==> config.mk <==
export PLATFORM = ihp-sg13g2
export DESIGN_NAME = multi_write_done_capture
export DESIGN_NICKNAME = d
export VERILOG_FILES = /design/src/rtl/eq_ctrl_pkg.sv /design/src/rtl/write_done_capture_cell.sv /design/src/rtl/multi_write_done_capture.sv
export SDC_FILE = /design/constraint.sdc
export NUM_CORES = 1
export LEC_CHECK = 0
export ABC_AREA = 1
export BUFFER_PORTS_ARGS = -buffer_cell sg13g2_buf_2
export CAP_MARGIN = 20
export CORE_AREA = 35 35 120 144
export DETAILED_ROUTE_END_ITERATION = 12
export DIE_AREA = 0 0 155 179
export PLACE_DENSITY_LB_ADDON = 0.3
export SKIP_CTS_REPAIR_TIMING = 1
export SYNTH_ARGS = -nofsm -noshare
export SYNTH_HDL_FRONTEND = slang
export SYNTH_SLANG_ARGS = --single-unit
==> constraint.sdc <==
create_clock -name clk -period 0.87 [get_ports clk]
set_input_delay 0 -clock clk [delete_from_list [all_inputs] [get_ports clk]]
set_output_delay 0 -clock clk [all_outputs]
set_load 0.01 [all_outputs]
==> src/rtl/eq_ctrl_pkg.sv <==
// Shared equalizer-control definitions: default phase width, default commit
// phase and the commit-mode encodings used by the write-done capture logic.
package eq_ctrl_pkg;

   localparam int PHASE_W_DEF      = 6;
   localparam int COMMIT_PHASE_DEF = 63;

   // Commit mode: each band on its own, or every band in one shot.
   typedef enum logic {
      COMMIT_PER_BAND = 1'b0,
      COMMIT_ATOMIC   = 1'b1
   } commit_mode_e;

   localparam int ATOMIC_DEF = int'(COMMIT_PER_BAND);

   // True when the integer mode parameter selects all-bands-together commit.
   function automatic bit is_atomic(input int mode);
      return mode == int'(COMMIT_ATOMIC);
   endfunction

endpackage

==> src/rtl/write_done_capture_cell.sv <==
// One band of write-done capture: rising-edge detect on the write-done level,
// a pending flag that holds a captured write until it is committed, and a
// sticky overrun flag for writes that arrive while one is already pending.
module write_done_capture_cell (
   input  logic clk,
   input  logic rst,
   input  logic i_en,
   input  logic i_write_done,
   input  logic i_commit,
   input  logic i_overrun_clr,
   output logic o_pending,
   output logic o_overrun
);

   logic r_prev;
   logic r_pending;
   logic r_overrun;
   logic w_rise;
   logic w_drop;
   logic w_pending_nxt;
   logic w_overrun_nxt;

   // Edges only count on enabled cycles; prev resets low, so a level that is
   // already high on the first enabled sample after reset reads as a capture.
   assign w_rise = i_en & i_write_done & ~r_prev;

   // A new write landing on an uncommitted one is dropped, not queued.
   assign w_drop = w_rise & r_pending & ~i_commit;

   // Next pending/overrun: a commit frees the slot, so a same-edge write
   // takes it over; an overrun set outranks a same-cycle clear.
   always_comb begin
      w_pending_nxt = r_pending;
      w_overrun_nxt = r_overrun;
      if (i_commit)
         w_pending_nxt = w_rise;
      else if (w_rise)
         w_pending_nxt = 1'b1;
      if (w_drop)
         w_overrun_nxt = 1'b1;
      else if (i_en & i_overrun_clr)
         w_overrun_nxt = 1'b0;
   end

   // Band state registers; prev only samples on enabled cycles.
   always_ff @(posedge clk or negedge rst) begin
      if (!rst) begin
         r_prev    <= 1'b0;
         r_pending <= 1'b0;
         r_overrun <= 1'b0;
      end else begin
         if (i_en)
            r_prev <= i_write_done;
         r_pending <= w_pending_nxt;
         r_overrun <= w_overrun_nxt;
      end
   end

   assign o_pending = r_pending;
   assign o_overrun = r_overrun;

endmodule

==> src/rtl/multi_write_done_capture.sv <==
// Multi-band write-done capture. Each band latches a coefficient write and
// holds it until the filter reaches the commit phase, then emits a one-cycle
// registered strobe. In atomic mode nothing commits until every band has a
// pending write, so a coefficient set is always swapped in as a whole.
module multi_write_done_capture
   import eq_ctrl_pkg::*;
#(
   parameter int N_BANDS      = 8,
   parameter int PHASE_W      = PHASE_W_DEF,
   parameter int COMMIT_PHASE = COMMIT_PHASE_DEF,
   parameter int ATOMIC       = ATOMIC_DEF
) (
   input  logic               clk,
   input  logic               rst,
   input  logic               clk_enable,
   input  logic [N_BANDS-1:0] i_write_done,
   input  logic [PHASE_W-1:0] i_phase,
   input  logic               i_overrun_clr,
   output logic [N_BANDS-1:0] o_pending,
   output logic [N_BANDS-1:0] o_coeffs_en,
   output logic               o_busy,
   output logic [N_BANDS-1:0] o_overrun
);

   localparam logic [PHASE_W-1:0] L_COMMIT_PHASE = PHASE_W'(COMMIT_PHASE);
   localparam bit                 L_ATOMIC       = is_atomic(ATOMIC);

   logic [N_BANDS-1:0] w_pending;
   logic [N_BANDS-1:0] w_overrun;
   logic [N_BANDS-1:0] w_commit;
   logic [N_BANDS-1:0] r_coeffs_en;
   logic               w_commit_cycle;
   logic               w_all_pending;

   assign w_commit_cycle = clk_enable & (i_phase == L_COMMIT_PHASE);
   assign w_all_pending  = &w_pending;

   // Pick which bands commit this edge: per band, or all-or-nothing.
   always_comb begin
      w_commit = '0;
      if (L_ATOMIC)
         w_commit = {N_BANDS{w_commit_cycle & w_all_pending}};
      else
         w_commit = {N_BANDS{w_commit_cycle}} & w_pending;
   end

   genvar b;
   generate
      for (b = 0; b < N_BANDS; b++) begin : g_band
         write_done_capture_cell u_cell (
            .clk           (clk),
            .rst           (rst),
            .i_en          (clk_enable),
            .i_write_done  (i_write_done[b]),
            .i_commit      (w_commit[b]),
            .i_overrun_clr (i_overrun_clr),
            .o_pending     (w_pending[b]),
            .o_overrun     (w_overrun[b])
         );
      end
   endgenerate

   // Commit strobe is registered so no input reaches o_coeffs_en directly.
   always_ff @(posedge clk or negedge rst) begin
      if (!rst)
         r_coeffs_en <= '0;
      else
         r_coeffs_en <= w_commit;
   end

   assign o_pending   = w_pending;
   assign o_overrun   = w_overrun;
   assign o_coeffs_en = r_coeffs_en;
   assign o_busy      = |w_pending;

endmodule

[After elaboration in Yosys (flattened, before gate mapping)]
Cells that the tools add are included.
Word-level totals
  logic and storage cells: 119
  register bits after elaboration: 32
  bits of input ports: 18
  output and inout port bits: 25
Operators by class
  reductions and logical operators: 17
  multiplexer cells: 25
  bitwise logic cells: 51
  equality and inequality tests: 1
Operators by type and width (count)
  1-bit bitwise AND: 34
  2-bit nonzero test: 16
  1-bit two-way mux: 25
  1-bit inverter: 16
  8-bit bitwise AND: 1
  8-bit OR reduction: 1
  6-bit equality test (second input constant): 1

[Logic depth before layout (Yosys ltp)]
Gate-level depths: netlist of the first run.
  depth in word-level cells: 6
  gate-level depth with buffers: 7
  depth with buffers taken out: 5

[Modules after synthesis]
A second synthesis of the first run with hierarchy kept.
Unflattened totals
  cells, all modules: 133
  area, all modules: 2556.5 um^2
By module, submodules not included
  write_done_capture_cell: cells an instance 13, area each 248.6 um^2, sequential area each 147.0 um^2, instances 8
  multi_write_done_capture: cells an instance 29, area each 567.9 um^2, sequential area each 391.9 um^2, instances 1

[Worst setup path before layout of the first run]
Ideal clock, no wire load.
  path type: flip-flop to flip-flop
  start point: reg g_band[3].u_cell.r_pending
  end point: reg g_band[3].u_cell.r_overrun
  buffers on the path: 0
  slack: 290 ps
  arrival time: 464 ps
  clock period less this slack: 580 ps
  setup time: 117 ps
  cell stages (with the launch flop): 5
  data required time: 753 ps
  cell sequence: dfrbpq_1 > inv_1 > nor3_1 > nand2_2 > nand2_1
On the way
  cells in the longest elaborated chain, start to end: 4
  elaborated cells between the ends (all ways): 6
  those cells by class: mux: 1; bitwise: 4; reduce/logical: 1
Ends and longest elaborated chain
  start, declared: line write_done_capture_cell.sv:16  | logic r_pending;
  start signal, assigned: line write_done_capture_cell.sv:54  | r_pending <= w_pending_nxt;
  8-bit bitwise AND: line multi_write_done_capture.sv:44  | w_commit = {N_BANDS{w_commit_cycle}} & w_pending;
  1-bit inverter: line write_done_capture_cell.sv:28  | assign w_drop = w_rise & r_pending & ~i_commit;
  1-bit bitwise AND *: line write_done_capture_cell.sv:28
  1-bit two-way mux or 2-bit nonzero test (tied branches)
  end signal, assigned: line write_done_capture_cell.sv:55  | r_overrun <= w_overrun_nxt;
  end, declared: line write_done_capture_cell.sv:17  | logic r_overrun;
Every way passes the cells marked *; elsewhere a longest branch is shown, timed or not.
A chain may end at the register's enable or synchronous reset.

[Final worst setup path of the first run]
  start point: reg g_band[2].u_cell.r_pending
  end point: out o_busy
On the way
  cells in the longest elaborated chain, start to end: 1
Ends and longest elaborated chain
  start, declared: line write_done_capture_cell.sv:16
  start signal, assigned: line write_done_capture_cell.sv:54
  8-bit OR reduction: line multi_write_done_capture.sv:74  | assign o_busy = |w_pending;
  end, declared: line multi_write_done_capture.sv:21  | output logic o_busy,
Every way passes these cells.

==> results by group, run 1 <==
Status
  • Status: finished clean

Place
  • Placed inst area: 0.002932 mm²
  • HPWL after DPL: 4519 µm
  • GPL Wtd Cong: 0.4926
  • # port buffers: 42

Synth
  • Yosys top cell by area: dfrbpq_1
  • Synth Warn #: 1
  • Post-synthesis cell count: 159
  • Number of synthesized register bits: 32
  • Mapped cell area: 0.002640 mm²
  • Post-Syn Area per Cell: 16.60 µm²
  • Sequential area share after synthesis: 0.5938
  • Netlist cell types: 15
  • Top post-synthesis cells by area: dfrbpq_1 59%, nand2_1 10%, nand2_2 6.6%
  • Yosys top cell area share: 0.5938
  • Syn Nets: 177

Critical path
  • Req. time, crit path: 0.87 ns
  • CP Cell Sequence: nor4_2 -> nand2_1 -> buf_2
  • Crit Path Category: reg2out
  • R2R Setup Slk: 0.19 ns
  • Highest cell delay on the worst timing path: 0.21 ns
  • Worst setup SP type: register
  • Max FO, Critical Path: 4
  • Endpoint class of the critical path: output pin
  • CP max-delay cell: dfrbpq_1
  • Worst Path Arrival: 0.82 ns

Drt
  • Routed len/inst: 26.61 µm
  • Wire length on Metal2: 3620 µm
  • Via count: 1069
  • DRC errors left: 0
  • Post-route ant nets: 0
  • Metal3 wire len: 1992 µm
  • Drt first pass iters: 3
  • Final WL: 5614 µm
  • Initial drt markers: 56
  • Metal4 WL post-DR: 1 µm
  • Via density: 5.066

Layout
  • Ant diodes: 0
  • # nets final: 231
  • Multi-input gate area: 785.6 µm²
  • FF+latch area: 0.001571 mm²
  • Ratio of cells with drive above 1 in the final layout: 0.3697
  • Layout area overhead: 21.51%
  • Post-route cell area: 0.003208 mm²
  • Final core utilization: 0.3567
  • Fillers: 604

Die
  • Die height: 179 µm
  • Initial Util: 0.2936
  • Core area: 0.008992 mm²
  • Die X: 155 µm
  • Row count: 28
  • I/O pins: 43
  • N_taps: 0
  • Die area: 0.02775 mm²

STA
  • Least-Margin Pin Slew: 0.1952 ns
  • Slew HR: 0.9222
  • Max-fanout violation count: 0
  • Final setup fails: 0
  • Worst hold slack: 0.02000 ns
  • Max Fclk: 1226 MHz
  • Hold Fails Final Rpt: 0
  • Final Skew: 0.003145 ns
  • Fin crit share: 0.9372
  • Minimum clock period: 0.8154 ns
  • Max-slew violation count: 0

Clock tree
  • Clock Latency Late Sink: 0.22 ns
  • Clock Path Buffers: 2
  • H-tree depth: 3
  • CTS buffer count: 9
  • Clock slew at the register clock pins of the worst setup and hold paths: 0.04 ns
  • CTS tree: done
  • Clock Root Buffer: buf_4
  • Sink Count: 32

Pwr
  • Switching part of the total power: 0.1672
  • Peak supply drop: 7.636 mV
  • Internal power: 2.601 mW
  • Lkg Pwr: 375.7 nW
  • Combinational group share of total power: 0.094
  • Reg power frac: 0.680
  • Psw: 0.5224 mW
  • Cell area power density: 973.8 mW/mm²
  • Clk network pwr share: 0.226

Min path
  • Worst min-delay path category: in2async

Global routing
  • Largest net degree at the start of global routing: 9
  • Overall Global Routing Usage: 0.02795
  • First-pass GRT wire length: 7819 µm
  • Grt ovf: 0
  • Initial antenna violation count: 0
  • Number of global-route vias before repair: 1076

Flow run
  • Max_cap viols: 0
## synth_stat cells
cell type,number
nand2_1,38
o21ai_1,8
nor4_1,2
dfrbpq_1,32
nor3_1,8
buf_8,3
nor2_2,2
inv_1,16
nand3_1,8
buf_2,1
nand2_2,16
nor2b_2,1
buf_1,16
buf_4,1
nor2_1,7
## sequential cells by signal (all words and copies together), names as in the netlist
name / cells
g_band.u_cell.o_overrun: 8
o_coeffs_en: 8
g_band.u_cell.o_pending: 8
g_band.u_cell.r_prev: 8
## critical path, delay by kind of cell, from the launching register on
kind	cells	cell delay [ns]
buffers and inverters	1	0.10
flip-flops	1	0.21
AND/OR/NAND/NOR	2	0.29
## final cells by class
| class | count | share of cell area |
|---|---|---|
| repair buffers | 64 | 0.1974 |
| inverters | 16 | 0.02715 |
| clock buffers | 9 | 0.04072 |
| multi-input cells | 90 | 0.2449 |
| flip-flops and latches | 32 | 0.4898 |
## path summary, 6_finish.rpt
check / to / start / depth (start not counted)
min: o_coeffs_en[3]$_DFF_PN0_ / rst / 1
max in group asynchronous: g_band[2].u_cell.r_prev$_DFFE_PN0P_ / rst / 2
max: o_busy / g_band[2].u_cell.o_pending$_DFFE_PN0P_ / 3
max reg2reg: g_band[3].u_cell.o_overrun$_DFFE_PN0P_ / g_band[3].u_cell.o_pending$_DFFE_PN0P_ / 4
min reg2reg: g_band[5].u_cell.o_overrun$_DFFE_PN0P_ / g_band[5].u_cell.o_overrun$_DFFE_PN0P_ / 2
min in group clk: o_coeffs_en[7]$_DFF_PN0_ / i_phase[5] / 5
## cell usage in the layout (no fill, tap or decap)
cell,instances
buf_2,45
nor2_1,7
nand2_2,16
buf_1,9
nand3_1,8
buf_4,11
nor2b_2,1
dfrbpq_2,2
dlygate4sd3_1,8
dfrbpq_1,30
nor4_1,1
nor2_2,2
nor4_2,1
o21ai_1,8
nand2_1,38
nor3_1,8
inv_1,16
## layer usage
layer / track usage / up-vias / share of wire
Metal3: 0.03551 / 2 / 0.35
Metal2: 0.08162 / 456 / 0.64
Metal1: - / 611 / -
Metal4: 0 / 0 / 0.00018
Metal5: 0 / - / 0
## power by group through the flow
stage	Clock, mW	Sequential, mW	Combinational [mW]
floorplan	0	2.13	0.171
global placement	0	2.14	0.282
detailed placement	0	2.14	0.282
CTS	0.731	2.12	0.284
global route	0.782	2.13	0.334
finish	0.705	2.13	0.293
## metrics by stage
stage          worst slack (ns)  setup TNS (ns)  total power [mW]  instances
2_1_floorplan            0.2897               0             2.300        159
3_3_place_gp             0.1768               0             2.423        194
3_5_place_dp             0.1413               0             2.426        194
4_1_cts                -0.02190        -0.02190             3.139        203
5_1_grt                -0.01613        -0.01613             3.250        211
6_report                0.05464               0             3.124        211
## logic make-up after synthesis
kind of cell,Yosys count,share of synthesized area
flip-flops,32,0.5938
AND/OR/NAND/NOR,82,0.2660
AO/OA/AOI/OAI,8,0.02749
buffers and inverters,37,0.1127
Power figures use the tool's default switching activity.
==> run 2: changes to the inputs <==
CORE_AREA = 35 35 130 133   (was 35 35 120 144)
CTS_CLUSTER_DIAMETER = 120   (was not set)
DIE_AREA = 0 0 165 168   (was 0 0 155 179)
REMOVE_ABC_BUFFERS = 1   (was not set)
==> results by group, run 2 (synthesized netlist as in run 1, its figures left out) <==
Status
  • Status: finished clean

Clock tree
  • Clock Path Buffers: 2 (unchanged)
  • Clock Root Buffer: buf_4
  • Sink Count: 32 (unchanged)
  • Clock slew at the register clock pins of the worst setup and hold paths: 0.04 ns (about the same)
  • CTS tree: done
  • CTS buffer count: 9 (unchanged)
  • H-tree depth: 3 (unchanged)
  • Clock Latency Late Sink: 0.22 ns (about the same)

STA
  • Slew HR: 0.9206 (-0.001590)
  • Max Fclk: 1211 MHz (-1.3%)
  • Max-fanout violation count: 0 (unchanged)
  • Final setup fails: 0 (unchanged)
  • Minimum clock period: 0.8257 ns (+0.01039 ns)
  • Setup TNS: 0 ns (unchanged)
  • Max-slew violation count: 0 (unchanged)
  • Worst hold slack: 0.01832 ns (-0.001678 ns)
  • Final worst slack: 0.04426 ns (-0.01039 ns)
  • Hold Fails Final Rpt: 0 (unchanged)
  • Final Skew: 0.003279 ns (+0.0001342 ns)
  • Fin crit share: 0.9491 (+0.01194)
  • Least-Margin Pin Slew: 0.1992 ns (+0.003988 ns)

Place
  • Dpl ws: 0.1194 ns (-0.02197 ns)
  • Placed insts: 192 (-1.0%)
  • GPL Wtd Cong: 0.4992 (+1.3%)
  • Placed inst area: 0.002921 mm² (-0.37%)
  • HPWL after DPL: 4580 µm (+1.3%)
  • # port buffers: 42 (unchanged)

Layout
  • Final core utilization: 0.3630 (+0.006307)
  • Most frequent cells in the layout: 46 x buf_2, 38 x nand2_1, 31 x dfrbpq_1, 16 x inv_1, 16 x nand2_2
  • Post-route cell area: 0.003244 mm² (+1.1%)
  • Ratio of cells with drive above 1 in the final layout: 0.3632 (-0.006461)
  • # nets final: 232 (+0.43%)
  • Finished Layout Cells: 212 (+0.47%)
  • Layout area overhead: 22.89%
  • Ant diodes: 0 (unchanged)
  • Commonest non-fill, non-tap cell in the layout: buf_2

Drt
  • Post-route ant nets: 0 (unchanged)
  • Via density: 5.090 (+0.46%)
  • Via count: 1079 (+0.94%)
  • Initial drt markers: 29 (-48%)
  • Drt first pass iters: 4 (+1)
  • Final WL: 5669 µm (+0.98%)
  • DRC errors left: 0 (unchanged)
  • Routed len/inst: 26.74 µm (+0.50%)

Critical path
  • Worst setup SP type: register
  • Max FO, Critical Path: 2 (-2)
  • Worst Path Arrival: 0.93 ns (+0.11 ns)
  • Req. time, crit path: 0.98 ns (+0.11 ns)
  • Crit Path Category: reg2reg
  • Endpoint class of the critical path: register

Global routing
  • First-pass GRT wire length: 8208 µm (+5.0%)
  • Initial antenna violation count: 0 (unchanged)
  • Number of global-route vias before repair: 1151 (+7.0%)
  • Grt ovf: 0 (unchanged)
  • Overall Global Routing Usage: 0.02904 (+0.001091)
  • Largest net degree at the start of global routing: 9 (unchanged)
  • Metal3 Use GR: 0.05152 (+0.01600)
  • GR peak layer: Metal2
  • Metal4 usage: 0 (unchanged)
  • GRT Metal2 Usage: 0.06575 (-0.01587)

Die
  • Die X: 165 µm (+6.5%)
  • Row count: 25 (-11%)
  • Initial Util: 0.2954 (+0.001848)
  • Die height: 168 µm (-6.1%)
  • Die area: 0.02772 mm² (about the same)
  • I/O pins: 43 (unchanged)
  • N_taps: 0 (unchanged)
  • Core area: 0.008936 mm² (-0.63%)

Pwr
  • Peak supply drop: 4.828 mV (-37%)
  • Cell area power density: 967.1 mW/mm² (-0.69%)
  • Lkg Pwr: 370.1 nW (-1.5%)
  • Tot Pwr: 3.137 mW (+0.43%)

Min path
  • Worst min-delay path category: in2reg

Flow run
  • Max_cap viols: 0 (unchanged)
## run 2: worst paths after layout
check,startpoint,to,slack [ns],cells past startpoint
max reg2reg,g_band[3].u_cell.r_prev$_DFFE_PN0P_,g_band[3].u_cell.o_pending$_DFFE_PN0P_,0.04,4
max in group asynchronous,rst,g_band[7].u_cell.o_overrun$_DFFE_PN0P_,0.57,2
min,clk_enable,g_band[2].u_cell.r_prev$_DFFE_PN0P_,0.02,3
max,g_band[3].u_cell.r_prev$_DFFE_PN0P_,g_band[3].u_cell.o_pending$_DFFE_PN0P_,0.04,4
min in group asynchronous,rst,g_band[4].u_cell.r_prev$_DFFE_PN0P_,0.03,1
min reg2reg,g_band[5].u_cell.o_overrun$_DFFE_PN0P_,g_band[5].u_cell.o_overrun$_DFFE_PN0P_,0.29,2
## run 2: final cells by class
type	instances	area (µm²)
clock buffer	9	130.6
fill	602	5692
inverter	16	87.09
multi-input combinational	90	785.6
sequential	32	1569
timing repair buffer	65	671.3
## run 2: metal layers
metal	wire length [µm]	vias to the layer above	part of all wire
Metal1	-	612	-
Metal2	2939	456	0.52
Metal3	2679	11	0.47
Metal4	50	0	0.0088
Metal5	0	-	0
## run 2: report_power, final
group	internal [mW]	total (mW)	switching, mW
Clock	0.377	0.710	0.332
Combinational	0.151	0.304	0.154
Sequential	2.08	2.12	0.0428
Total	2.61	3.14	0.528
## run 2: critical path, stage by stage, from the launching register on
cell and delay, ns:
dfrbpq_1 0.18, inv_1 0.04, nand3_1 0.06, dlygate4sd3_1 0.39, nand2_1 0.04
==> run 3: changes to the inputs <==
clock period = 0.82 ns   (was 0.87 ns; I/O delays follow)
==> results by group, run 3 (synthesized netlist as in run 1, its figures left out) <==
Die
  • Core area: 0.008936 mm² (unchanged)
  • Initial Util: 0.2954 (unchanged)
  • Row count: 25 (unchanged)
  • N_taps: 0 (unchanged)
  • Die area: 0.02772 mm² (unchanged)
  • Die X: 165 µm (unchanged)
  • I/O pins: 43 (unchanged)
  • Die height: 168 µm (unchanged)

Clock tree
  • Sink Count: 32 (unchanged)
  • Clock slew at the register clock pins of the worst setup and hold paths: 0.04 ns (about the same)
  • CTS tree: done
  • H-tree depth: 3 (unchanged)
  • Clock Root Buffer: buf_4
  • CTS buffer count: 9 (unchanged)
  • Clock Path Buffers: 2 (unchanged)
  • Clock Latency Late Sink: 0.22 ns (about the same)

Pwr
  • Internal power: 2.766 mW (+6.0%)
  • Cell area power density: 1018 mW/mm² (+5.3%)
  • Reg power frac: 0.680 (+0.003)
  • Clk network pwr share: 0.224 (-0.002)
  • Switching part of the total power: 0.1675 (-0.0009300)
  • Lkg Pwr: 370.0 nW (about the same)
  • Combinational group share of total power: 0.096 (about the same)
  • Tot Pwr: 3.323 mW (+5.9%)
  • Psw: 0.5566 mW (+5.3%)
  • Peak supply drop: 5.172 mV (+7.1%)

STA
  • Max-fanout violation count: 0 (unchanged)
  • Worst hold slack: 0.07264 ns (+0.05432 ns)
  • Max Fclk: 1263 MHz
  • Setup TNS: 0 ns (unchanged)
  • Minimum clock period: 0.7920 ns
  • Fin crit share: 0.9658
  • Final setup fails: 0 (unchanged)
  • Max-slew violation count: 0 (unchanged)
  • Final worst slack: 0.02801 ns (-0.01624 ns)
  • RSZ-0062 raised after global routing: true
  • Slew HR: 0.9063 (-0.01424)
  • Least-Margin Pin Slew: 0.2349 ns (+0.03570 ns)
  • Final Skew: 0.003264 ns (-0.00001553 ns)
  • Hold Fails Final Rpt: 0 (unchanged)

Global routing
  • First-pass GRT wire length: 7984 µm (-2.7%)
  • Overall Global Routing Usage: 0.02794 (-0.001103)
  • Largest net degree at the start of global routing: 9 (unchanged)
  • Number of global-route vias before repair: 1178 (+2.3%)
  • Grt ovf: 0 (unchanged)
  • Initial antenna violation count: 0 (unchanged)

Flow run
  • Max_cap viols: 0 (unchanged)

Place
  • Dpl ws: 0.1206 ns (+0.001235 ns)
  • GPL Wtd Cong: 0.5029 (+0.74%)
  • Placed inst area: 0.002930 mm² (+0.31%)
  • # port buffers: 42 (unchanged)
  • HPWL after DPL: 4513 µm (-1.5%)
  • Placed insts: 193 (+0.52%)

Layout
  • Layout area overhead: 23.64%
  • Finished Layout Cells: 215 (+1.4%)
  • Post-route cell area: 0.003264 mm² (+0.62%)
  • # nets final: 235 (+1.3%)
  • Commonest non-fill, non-tap cell in the layout: buf_2
  • Ant diodes: 0 (unchanged)
  • Ratio of cells with drive above 1 in the final layout: 0.3721 (+0.008885)
  • Most frequent cells in the layout: 44 x buf_2, 38 x nand2_1, 29 x dfrbpq_1, 16 x inv_1, 16 x nand2_2
  • Final core utilization: 0.3653 (+0.002233)

Drt
  • Via density: 5.298 (+4.1%)
  • Initial drt markers: 40 (+38%)
  • Routed len/inst: 26.52 µm (-0.84%)
  • Drt first pass iters: 4 (unchanged)
  • DRC errors left: 0 (unchanged)
  • Via count: 1139 (+5.6%)
  • Post-route ant nets: 0 (unchanged)
  • Final WL: 5701 µm (+0.56%)

Critical path
  • Endpoint class of the critical path: output pin
  • Worst Path Arrival: 0.79 ns (-0.14 ns)
  • Req. time, crit path: 0.82 ns (-0.16 ns)
  • Worst setup SP type: register
  • Max FO, Critical Path: 4 (+2)
  • R2R Setup Slk: 0.14 ns (+0.10 ns)
  • Crit Path Category: reg2out

Status
  • Status: finished clean

Min path
  • Worst min-delay path category: in2reg
==> run 3: cell types whose count changed in the layout (fill, tap and decap cells not counted), moves of 2 or more <==
cell / previous run / this run
buf_1: 7 / 12
buf_4: 9 / 12
buf_2: 46 / 44
dfrbpq_1: 31 / 29
dfrbpq_2: 1 / 3
dlygate4sd3_1: 11 / 9
==> run 3: layout make-up <==
| class | count | area [µm²] |
|---|---|---|
| Timing Repair Buffer | 68 | 676.8 |
| Clock buffer | 9 | 130.6 |
| Inverter | 16 | 87.09 |
| Multi-Input combinational cell | 90 | 796.5 |
| Fill cell | 590 | 5672 |
| Sequential cell | 32 | 1573 |
==> run 3: layer usage <==
layer   up-vias  wire length, µm  share of wire  global-route usage
Metal1      618                -              -                   -
Metal2      511             3076           0.54             0.06369
Metal3       10             2588           0.45             0.04920
Metal4        0               36         0.0063                   0
Metal5        -                0              0                   0
==> run 3: power by group through the flow <==
stage	clock network (mW)	logic [mW]	registers, mW
6_report	0.743	0.319	2.26
5_1_grt	0.823	0.361	2.27
4_1_cts	0.771	0.299	2.26
3_5_place_dp	0	0.298	2.28
3_3_place_gp	0	0.295	2.28
2_1_floorplan	0	0.104	2.28
==> run 3: path summary, 6_finish.rpt <==
check	from	to	cells past startpoint
min in group asynchronous	rst	g_band[1].u_cell.o_pending$_DFFE_PN0P_	2
max in group asynchronous	rst	g_band[5].u_cell.r_prev$_DFFE_PN0P_	3
hold / removal	clk_enable	g_band[5].u_cell.r_prev$_DFFE_PN0P_	3
setup reg to reg	g_band[3].u_cell.o_pending$_DFFE_PN0P_	g_band[3].u_cell.o_overrun$_DFFE_PN0P_	4
setup / recovery	g_band[3].u_cell.o_pending$_DFFE_PN0P_	o_busy	3
hold reg to reg	g_band[0].u_cell.o_overrun$_DFFE_PN0P_	g_band[0].u_cell.o_overrun$_DFFE_PN0P_	2
==> run 3: critical path, cell delays in order, from the launching register on <==
cell      delay, ns
dfrbpq_1       0.22
nor4_2         0.19
nand2_1        0.07
buf_2          0.09
